### src/rtl/mdu_iter_pkg.sv
// Shared definitions for the iterative multiply/divide unit.
// Holds the RV M funct3 op encodings, the FSM state encoding and the
// helpers that classify which operands of an op are signed.
package mdu_iter_pkg;

    localparam logic [2:0] MDU_OP_MUL    = 3'd0;
    localparam logic [2:0] MDU_OP_MULH   = 3'd1;
    localparam logic [2:0] MDU_OP_MULHSU = 3'd2;
    localparam logic [2:0] MDU_OP_MULHU  = 3'd3;
    localparam logic [2:0] MDU_OP_DIV    = 3'd4;
    localparam logic [2:0] MDU_OP_DIVU   = 3'd5;
    localparam logic [2:0] MDU_OP_REM    = 3'd6;
    localparam logic [2:0] MDU_OP_REMU   = 3'd7;

    typedef enum logic [2:0] {
        ST_IDLE = 3'd0,
        ST_MUL  = 3'd1,
        ST_DIV  = 3'd2,
        ST_FIX  = 3'd3,
        ST_DONE = 3'd4
    } mdu_state_e;

    // rs1 is treated as signed for MULH, MULHSU, DIV and REM.
    function automatic logic op_signed_a(input logic [2:0] op);
        return (op == MDU_OP_MULH) || (op == MDU_OP_MULHSU) ||
               (op == MDU_OP_DIV)  || (op == MDU_OP_REM);
    endfunction

    // rs2 is treated as signed for MULH, DIV and REM.
    function automatic logic op_signed_b(input logic [2:0] op);
        return (op == MDU_OP_MULH) || (op == MDU_OP_DIV) || (op == MDU_OP_REM);
    endfunction

endpackage

### src/rtl/mdu_iter_sign_fix.sv
// Result fix-up for the multiply/divide unit (purely combinational).
// Applies the recorded two's-complement negate and selects the result:
//   acc_i    : 2*XLEN accumulator; product for multiplies,
//              {remainder, quotient} for divides
//   op_i     : captured RV M funct3
//   neg_i    : negate flag recorded at capture
//   result_o : final XLEN-bit result
module mdu_iter_sign_fix
    import mdu_iter_pkg::*;
#(
    parameter int XLEN = 32
) (
    input  logic [2*XLEN-1:0] acc_i,
    input  logic [2:0]        op_i,
    input  logic              neg_i,
    output logic [XLEN-1:0]   result_o
);

    logic [2*XLEN-1:0] prod;
    logic [XLEN-1:0]   quot;
    logic [XLEN-1:0]   rem;

    always_comb begin
        prod = neg_i ? (~acc_i + 1'b1) : acc_i;
        quot = neg_i ? (~acc_i[XLEN-1:0] + 1'b1) : acc_i[XLEN-1:0];
        rem  = neg_i ? (~acc_i[2*XLEN-1:XLEN] + 1'b1) : acc_i[2*XLEN-1:XLEN];
        result_o = '0;
        case (op_i)
            MDU_OP_MUL:                           result_o = prod[XLEN-1:0];
            MDU_OP_MULH, MDU_OP_MULHSU,
            MDU_OP_MULHU:                         result_o = prod[2*XLEN-1:XLEN];
            MDU_OP_DIV, MDU_OP_DIVU:              result_o = quot;
            default:                              result_o = rem;
        endcase
    end

endmodule

### src/rtl/mdu_iter.sv
// Iterative RV32M/RV64M multiply/divide unit.
// One request in (valid/ready), one response out (valid/ready).
//   clk_i, rst_ni              : clock, async active-low reset
//   req_valid_i/req_ready_o    : request handshake; op_i, op1_i, op2_i captured
//   flush_i                    : kill the in-flight operation, no response
//   resp_valid_o/resp_ready_i  : response handshake; result_o valid with resp_valid_o
//   busy_o                     : high whenever not IDLE (execute-stage stall)
//   dbg_state_o                : current FSM state
// Handshake rule: a transfer happens on a rising edge where valid and ready
// are both high; valid, once raised by the unit, stays high with stable data
// until the transfer (or a flush).
module mdu_iter
    import mdu_iter_pkg::*;
#(
    parameter int XLEN     = 32,
    parameter int MUL_BITS = 1
) (
    input  logic            clk_i,
    input  logic            rst_ni,
    input  logic            req_valid_i,
    output logic            req_ready_o,
    input  logic [2:0]      op_i,
    input  logic [XLEN-1:0] op1_i,
    input  logic [XLEN-1:0] op2_i,
    input  logic            flush_i,
    output logic            resp_valid_o,
    input  logic            resp_ready_i,
    output logic [XLEN-1:0] result_o,
    output logic            busy_o,
    output logic [2:0]      dbg_state_o
);

    localparam int MUL_N = XLEN / MUL_BITS;
    localparam int CNT_W = $clog2(XLEN) + 1;

    mdu_state_e state_q, state_d;

    logic [2*XLEN-1:0] acc_q;
    logic [XLEN-1:0]   b_q;
    logic [2:0]        op_q;
    logic              neg_q;
    logic [CNT_W-1:0]  cnt_q;
    logic [XLEN-1:0]   result_q;

    logic            accept;
    logic            sa, sb;
    logic [XLEN-1:0] a_abs, b_abs;
    logic            div_zero, div_ovf;
    logic            neg_d;

    logic [XLEN+MUL_BITS-1:0] mul_sum;
    logic [XLEN:0]            div_shift, div_diff;
    logic [2*XLEN-1:0]        mul_next, div_next;
    logic [XLEN-1:0]          fix_result;

    // Capture-side decode: absolute values, negate flag and special cases.
    always_comb begin
        sa       = op_signed_a(op_i) && op1_i[XLEN-1];
        sb       = op_signed_b(op_i) && op2_i[XLEN-1];
        a_abs    = sa ? (~op1_i + 1'b1) : op1_i;
        b_abs    = sb ? (~op2_i + 1'b1) : op2_i;
        div_zero = op_i[2] && (op2_i == '0);
        div_ovf  = ((op_i == MDU_OP_DIV) || (op_i == MDU_OP_REM)) &&
                   (op1_i == {1'b1, {(XLEN-1){1'b0}}}) && (op2_i == '1);
        case (op_i)
            MDU_OP_MULH, MDU_OP_DIV: neg_d = sa ^ sb;
            MDU_OP_MULHSU, MDU_OP_REM: neg_d = sa;
            default: neg_d = 1'b0;
        endcase
    end

    // Shift-add step: multiplier sits in the low half of acc and is consumed
    // MUL_BITS at a time while the partial product grows into the high half.
    always_comb begin
        mul_sum  = (XLEN+MUL_BITS)'(acc_q[2*XLEN-1:XLEN]) +
                   (XLEN+MUL_BITS)'(b_q) * (XLEN+MUL_BITS)'(acc_q[MUL_BITS-1:0]);
        mul_next = {mul_sum, acc_q[XLEN-1:MUL_BITS]};
    end

    // Restoring division step: acc holds {remainder, dividend/quotient}.
    always_comb begin
        div_shift = {acc_q[2*XLEN-1:XLEN], acc_q[XLEN-1]};
        div_diff  = div_shift - {1'b0, b_q};
        if (!div_diff[XLEN])
            div_next = {div_diff[XLEN-1:0], acc_q[XLEN-2:0], 1'b1};
        else
            div_next = {div_shift[XLEN-1:0], acc_q[XLEN-2:0], 1'b0};
    end

    mdu_iter_sign_fix #(.XLEN(XLEN)) u_sign_fix (
        .acc_i    (acc_q),
        .op_i     (op_q),
        .neg_i    (neg_q),
        .result_o (fix_result)
    );

    always_ff @(posedge clk_i or negedge rst_ni) begin
        if (!rst_ni) state_q <= ST_IDLE;
        else         state_q <= state_d;
    end

    // Special cases skip iteration; they pass through FIX with the answer
    // pre-loaded into acc so the normal select produces it.
    always_comb begin
        state_d = state_q;
        accept  = 1'b0;
        case (state_q)
            ST_IDLE: begin
                if (req_valid_i && !flush_i) begin
                    accept = 1'b1;
                    if (div_zero || div_ovf) state_d = ST_FIX;
                    else if (op_i[2])        state_d = ST_DIV;
                    else                     state_d = ST_MUL;
                end
            end
            ST_MUL, ST_DIV: if (cnt_q == '0) state_d = ST_FIX;
            ST_FIX:  state_d = ST_DONE;
            ST_DONE: if (resp_ready_i) state_d = ST_IDLE;
            default: state_d = ST_IDLE;
        endcase
        if (flush_i) state_d = ST_IDLE;
    end

    always_ff @(posedge clk_i or negedge rst_ni) begin
        if (!rst_ni) begin
            acc_q    <= '0;
            b_q      <= '0;
            op_q     <= MDU_OP_MUL;
            neg_q    <= 1'b0;
            cnt_q    <= '0;
            result_q <= '0;
        end else if (accept) begin
            op_q <= op_i;
            b_q  <= b_abs;
            if (div_zero) begin
                acc_q <= {op1_i, {XLEN{1'b1}}};
                neg_q <= 1'b0;
            end else if (div_ovf) begin
                acc_q <= {{XLEN{1'b0}}, op1_i};
                neg_q <= 1'b0;
            end else begin
                acc_q <= {{XLEN{1'b0}}, a_abs};
                neg_q <= neg_d;
            end
            cnt_q <= op_i[2] ? CNT_W'(XLEN - 1) : CNT_W'(MUL_N - 1);
        end else begin
            case (state_q)
                ST_MUL: begin
                    acc_q <= mul_next;
                    cnt_q <= cnt_q - 1'b1;
                end
                ST_DIV: begin
                    acc_q <= div_next;
                    cnt_q <= cnt_q - 1'b1;
                end
                ST_FIX: result_q <= fix_result;
                default: ;
            endcase
        end
    end

    assign req_ready_o  = (state_q == ST_IDLE);
    assign resp_valid_o = (state_q == ST_DONE);
    assign busy_o       = (state_q != ST_IDLE);
    assign result_o     = result_q;
    assign dbg_state_o  = state_q;

endmodule
### config.mk
export PLATFORM = ihp-sg13g2
export DESIGN_NAME = mdu_iter
export DESIGN_NICKNAME = d
export VERILOG_FILES = /design/src/rtl/mdu_iter_pkg.sv /design/src/rtl/mdu_iter_sign_fix.sv /design/src/rtl/mdu_iter.sv
export SDC_FILE = /design/constraint.sdc
export NUM_CORES = 1
export LEC_CHECK = 0
export BUFFER_PORTS_ARGS = -buffer_cell sg13g2_buf_1
export CAP_MARGIN = 10
export CORE_UTILIZATION = 50
export DETAILED_ROUTE_END_ITERATION = 12
export HOLD_SLACK_MARGIN = 0.02
export PLACE_DENSITY = 0.69
export SLEW_MARGIN = 20
export SYNTH_ARGS = -nofsm -noshare
export SYNTH_HDL_FRONTEND = slang
export SYNTH_SLANG_ARGS = --single-unit
### constraint.sdc
create_clock -name clk_i -period 2.8 [get_ports clk_i]
set_input_delay 0.56 -clock clk_i [delete_from_list [all_inputs] [get_ports clk_i]]
set_output_delay 0.56 -clock clk_i [all_outputs]
set_load 0.01 [all_outputs]
==> results.toml, run 1 <==
[outcome]
status = "complete, but fails checks"
violations = "max-fanout violations"

[grt]
grt_max_degree = 17
grt.overflow.total = 0
grt_usage_pct = 14.20
grt_pass1_vias = 17200
antenna_found_initial = 0
grt_pass1_wl_mm = 122.4

[flow_run]
maxCapViolCount = 0

[setup_path]
crit_type = "reg -> reg"
worstRegToRegCells = 17
ff2ff_setup_slack_ps = 60
cp_max_fo = 8
cp.arrival_ps = 2980
end_kind = "flop"
crit_required_ps = 3040
start_kind = "flop"

[detailed_routing]
dr_total_vias = 18680
wl_per_cell_um = 31.05
wl_mm = 82.04
drtAntennaViolNets = 0
drtPass1Iterations = 5
viasPerCell = 7.069
drc_errors = 0
drt_iter0_drc = 1813

[synthesis]
ys.flop_type = "dfrbpq_1"
syn_avg_cell_area_um2 = 11.89
ys_seq_elements = 141
synth.cell_area_um2 = 28100
synth_cell_types = 38
yosys_warnings = 1
yosysSeqAreaShare_pct = 24.59
synthCells = 2363
synth_nets = 2435

[power]
power_mw = 18.69
p_per_area_nw_per_um2 = 600.2
peakVddDrop_v = 0.01524
leakage_nw = 1653

[clock_network]
cts.sinks = 141
clockBufferDepth = 3
clk_pin_slew_ps = 30
clk-insertion-delay-late_ps = 380
holdBufCountCts = 0
root_buffer = "buf_8"
htreeDepth = 5
cts_tree = "done"
cts_made_buffers = 49

[cells_and_area]
insertedDiodeCount = 0
drive_gt1_share_pct = 5.488
final_common_cell = "buf_1"
syn_to_final_growth_pct = 10.81
nNetsFinal = 2703
layout_common_cells = "buf_1, nand2_1, o21ai_1"

[sta]
fmax_ghz = 0.3654
setup_violations = 0
rsz0062_at_grt = "yes"
finalCritPeriodShare_pct = 97.74
worstMarginPinSlew_ps = 724.0
drv_fanout = 1
fin_skew_ps = 21.74
hold_violations = 0
final_max_slew_viol_count = 0
fin_ws_ps = 63.24
min_period_ps = 2737
max-slew-margin-rel_pct = 71.13

[floorplan]
start_util_pct = 50.67
die_w_um = 272.1
die_h_um = 272.1
die-area_um2 = 74020
taps = 0
num_rows = 62
ios = 110
core_area_um2 = 55460

[placed_design]
gp_congestion = 0.5669
place_ws_ps = -123.7
hpwl_mm = 66.84
port-buffer-count = 109

[worst_hold_path]
holdPathStages = 2
min_path_type = "reg -> reg"
-- worst paths after layout --
path | startpoint | to
max | acc_q[32]$_DFFE_PN0P_ | result_o[30]$_DFFE_PN0P_
min | result_o[0]$_DFFE_PN0P_ | result_o[0]$_DFFE_PN0P_
max reg2reg | acc_q[32]$_DFFE_PN0P_ | result_o[30]$_DFFE_PN0P_
min reg2reg | result_o[0]$_DFFE_PN0P_ | result_o[0]$_DFFE_PN0P_
max in group asynchronous | rst_ni | b_q[14]$_DFFE_PN0P_
min in group asynchronous | rst_ni | cnt_q[2]$_DFFE_PN0P_
-- through the flow --
step | setup TNS [ps] | utilization, % | std cells | area (um^2) | hold slack, ps
floorplan | -291.7 | - | 2363 | 28100 | 263.4
global placement | -916.7 | 52.51 | 2539 | 29120 | 272.7
detailed placement | -4150 | 52.51 | 2539 | 29120 | 276.4
CTS | 0 | 55.37 | 2602 | 30710 | 283.0
global route | -307.9 | 56.14 | 2642 | 31140 | 291.2
finish | 0 | 56.14 | 2642 | 31140 | 279.4
-- flip-flops by register name, summed over array words and instances, names as in the netlist --
register     count
acc_q           64
b_q             32
result_o        32
cnt_q            6
dbg_state_o      3
op_q             3
neg_q            1
-- area by class of cell --
cell class / instances / area, um^2
fill: 3302 / 24320
multi-input combinational: 1809 / 17920
sequential: 141 / 6913
timing repair buffer: 541 / 4238
clock buffer: 49 / 1504
inverter: 89 / 489.9
clock inverter: 13 / 70.76
-- what timing repair did --
| item | CTS | global route |
|---|---|---|
| pin swaps | 1 | 46 |
| gates resized for setup | 2 | 29 |
| setup buffers | 1 | 40 |
| endpoints found under the hold margin | 0 | 0 |
| endpoints found under the setup margin | 2 | 51 |
-- per-layer routing --
metal	GRT usage, %	share of wire, %	wire length [um]	vias to the layer above
Metal2	33.73	44	35770	8684
Metal5	0	0.33	269	-
Metal3	23.17	45	37060	1232
Metal1	-	-	-	8723
Metal4	0.9223	11	8934	36
-- cell usage after synthesis (8+ instances only) --
cell type	n	area (um^2)
a21o_1	36	457.2
nor4_1	17	185.1
nand3_1	88	798.3
buf_8	8	188.7
or2_1	26	235.9
nand4_1	43	468.1
nand2_1	311	2257
dfrbpq_1	141	6907
a21oi_1	163	1479
nand2b_1	68	616.9
xnor2_1	143	2076
nor2_1	170	1234
nor3_2	8	130.6
and2_1	43	390.1
xor2_1	49	711.2
a22oi_1	103	1117
buf_4	31	450.0
nor3_1	63	571.5
a221oi_1	63	914.5
buf_2	65	589.7
mux2_1	9	163.3
or3_1	9	114.3
and3_1	14	177.8
nand3b_1	10	127.0
o21ai_1	296	2685
or4_1	15	217.7
and4_1	9	130.6
buf_1	219	1589
inv_1	87	473.6
nor2b_1	37	335.7
-- cell families after synthesis --
family / count (synthesis) / share of synthesized area, %
DFF: 141 / 24.59
AOI/OAI and AO/OA: 665 / 23.89
buffers and inverters: 413 / 11.93
and+or+nand+nor: 943 / 29.10
muxes: 9 / 0.5812
xor gates and xnor gates: 192 / 9.919
-- worst max-delay path, cell delays in order, from the launching register on --
cell and delay [ps]:
dfrbpq_1 190, buf_1 80, buf_2 140, or3_1 190
or4_1 220, or4_1 210, nand2b_1 150, nor3_2 140
and2_1 170, nand3_1 130, nand3b_1 140, buf_4 110
or4_1 210, a21oi_1 100, nand2_1 70, o21ai_1 60
o21ai_1 160, o21ai_1 130
-- power breakdown --
part	total, mW	internal (mW)	switching, mW
Sequential	4.89	4.11	0.783
Combinational	11.2	4.27	6.96
Clock	2.56	1.71	0.851
Total	18.7	10.1	8.60
(Power assumes the default switching activity.)
==> run 2, diff against run 1 <==
- MAX_ROUTING_LAYER: default -> Metal4
==> run 2 against run 1 <==
Effect of this change:
- the flow still finishes with violations (max-fanout violations)
- worst hold slack hardly changed
- non-clock buffer count stayed put
- sequential share of layout area hardly changed
- global-route usage is 5.4 points higher
- sequential power hardly changed
- critical path type unchanged
- clock power hardly changed
- die area stayed put
- sequential cell count stayed put
- core utilization hardly changed
==> results.toml, run 2 (same netlist as run 1, synthesis figures left out) <==
[setup_path]
worstRegToRegCells = 13
end_kind = "flop"
cp.arrival_ps = 2990
start_kind = "flop"
cp_max_fo = 6
crit_required_ps = 3040
r2r_start = "acc_q[0]$_DFFE_PN0P_"
crit_type = "reg -> reg"
r2r_end = "result_o[21]$_DFFE_PN0P_"
ff2ff_setup_slack_ps = 50

[sta]
worstMarginPinSlew_ps = 757.0
min_period_ps = 2746
fin_ws_ps = 54.06
tns_ps = 0
finalCritPeriodShare_pct = 98.07
hold_violations = 0
max-slew-margin-rel_pct = 69.81
rsz0062_at_grt = "yes"
final_max_slew_viol_count = 0
fin_skew_ps = 18.76
drv_fanout = 1
fmax_ghz = 0.3642
setup_violations = 0

[clock_network]
clockBufferDepth = 3
cts_tree = "done"
holdBufCountCts = 0
clk-insertion-delay-late_ps = 380
htreeDepth = 5
clk_pin_slew_ps = 30
cts_made_buffers = 49
root_buffer = "buf_8"
cts.sinks = 141

[cells_and_area]
final_area_um2 = 31140
insertedDiodeCount = 0
final_core_util_pct = 56.15
nNetsFinal = 2703
drive_gt1_share_pct = 5.488
final_common_cell = "buf_1"
fillers = 3300
stdcell_count = 2642
syn_to_final_growth_pct = 10.82
layout_common_cells = "buf_1, nand2_1, o21ai_1"
largest_reg_flops = 64
regMostFlops = "acc_q"

[worst_hold_path]
worstHoldStart = "result_o[0]$_DFFE_PN0P_"
min_path_type = "reg -> reg"
holdPathEnd = "result_o[0]$_DFFE_PN0P_"
holdPathStages = 2

[grt]
grt_max_degree = 17
grt_pass1_wl_mm = 122.7
grt.overflow.total = 0
grt_pass1_vias = 17290
antenna_found_initial = 0
grt_usage_pct = 19.59

[detailed_routing]
dr_total_vias = 18760
wl_mm = 82.16
drc_errors = 0
drtPass1Iterations = 5
viasPerCell = 7.100
wl_metal3_mm = 37.25
wl_metal2_mm = 35.98
drt_iter0_drc = 1731
metal4_length_mm = 8.928
drtAntennaViolNets = 0
wl_per_cell_um = 31.10

[floorplan]
start_util_pct = 50.67
taps = 0
die_w_um = 272.1
num_rows = 62
die-area_um2 = 74020
ios = 110
die_h_um = 272.1
core_area_um2 = 55460

[power]
p_per_area_nw_per_um2 = 601.1
p_clk_share_pct = 13.7
peakVddDrop_v = 0.01538
netSwitchingPower_mw = 8.627
seqPwrFrac_pct = 26.1
combPwrFrac_pct = 60.2
p_int_mw = 10.09
leakage_nw = 1653
switching_share_pct = 46.09

[placed_design]
hpwl_mm = 66.84
dpl_cell_area_um2 = 29120
placedCellCount = 2539
port-buffer-count = 109
place_ws_ps = -123.7
gp_congestion = 0.7094

[outcome]
violations = "max-fanout violations"
status = "complete, but fails checks"

[flow_run]
maxCapViolCount = 0
-- run 2: power by group through the flow --
stage / combinational (mW) / sequential (mW) / clock, mW
floorplan: 8.04 / 4.30 / 0
global placement: 10.4 / 4.87 / 0
detailed placement: 10.6 / 4.90 / 0
CTS: 10.7 / 4.88 / 2.56
global route: 12.2 / 4.99 / 2.66
finish: 11.3 / 4.89 / 2.56
-- run 2: worst max path at each step --
stage / from / end / slack, ps / cells past startpoint
4_1_cts: acc_q[43]$_DFFE_PN0P_ / acc_q[48]$_DFFE_PN0P_ / 9 / 18
3_3_place_gp: op2_i[1] / acc_q[40]$_DFFE_PN0P_ / -40 / 16
5_1_grt: acc_q[43]$_DFFE_PN0P_ / acc_q[50]$_DFFE_PN0P_ / -70 / 19
2_1_floorplan: op2_i[1] / acc_q[63]$_DFFE_PN0P_ / -40 / 20
6_report: acc_q[0]$_DFFE_PN0P_ / result_o[21]$_DFFE_PN0P_ / 50 / 13
3_5_place_dp: op2_i[1] / acc_q[40]$_DFFE_PN0P_ / -120 / 16
-- run 2: layout make-up --
class                      instances  area [um^2]  share of cell area, %
sequential                       141         6913                  22.20
multi-input combinational       1809        17930                  57.57
clock inverter                    13        70.76                 0.2272
clock buffer                      49         1504                  4.830
timing repair buffer             541         4237                  13.60
inverter                          89        489.9                  1.573
-- run 2: critical path, cell delays in order (launching register included) --
cell      delay, ps
dfrbpq_1        210
or4_1           280
nor4_2          260
nand3b_1        170
or4_1           240
nor3_2          140
nor2b_2         160
nand3b_1        130
or3_1           210
buf_2           140
o21ai_1         170
xnor2_1         110
a221oi_1        310
a21oi_1          80
-- run 2: repair_timing --
| item | in CTS | in global routing |
|---|---|---|
| setup endpoints to repair | 2 | 51 |
| pin swaps | 1 | 46 |
| setup buffers | 1 | 40 |
| gates resized for setup | 2 | 29 |
| hold endpoints to repair | 0 | 0 |
-- run 2: through the flow --
stage | hold slack, ps | power (mW)
2_1_floorplan | 263.4 | 12.34
3_3_place_gp | 272.7 | 15.29
3_5_place_dp | 276.4 | 15.52
4_1_cts | 283.0 | 18.14
5_1_grt | 291.2 | 19.87
6_report | 279.7 | 18.72
-- run 2: routing by layer --
| metal | GRT usage, % | share of wire [%] |
|---|---|---|
| Metal4 | 0.7947 | 11 |
| Metal5 | - | 0 |
| Metal3 | 23.11 | 45 |
| Metal2 | 33.97 | 44 |
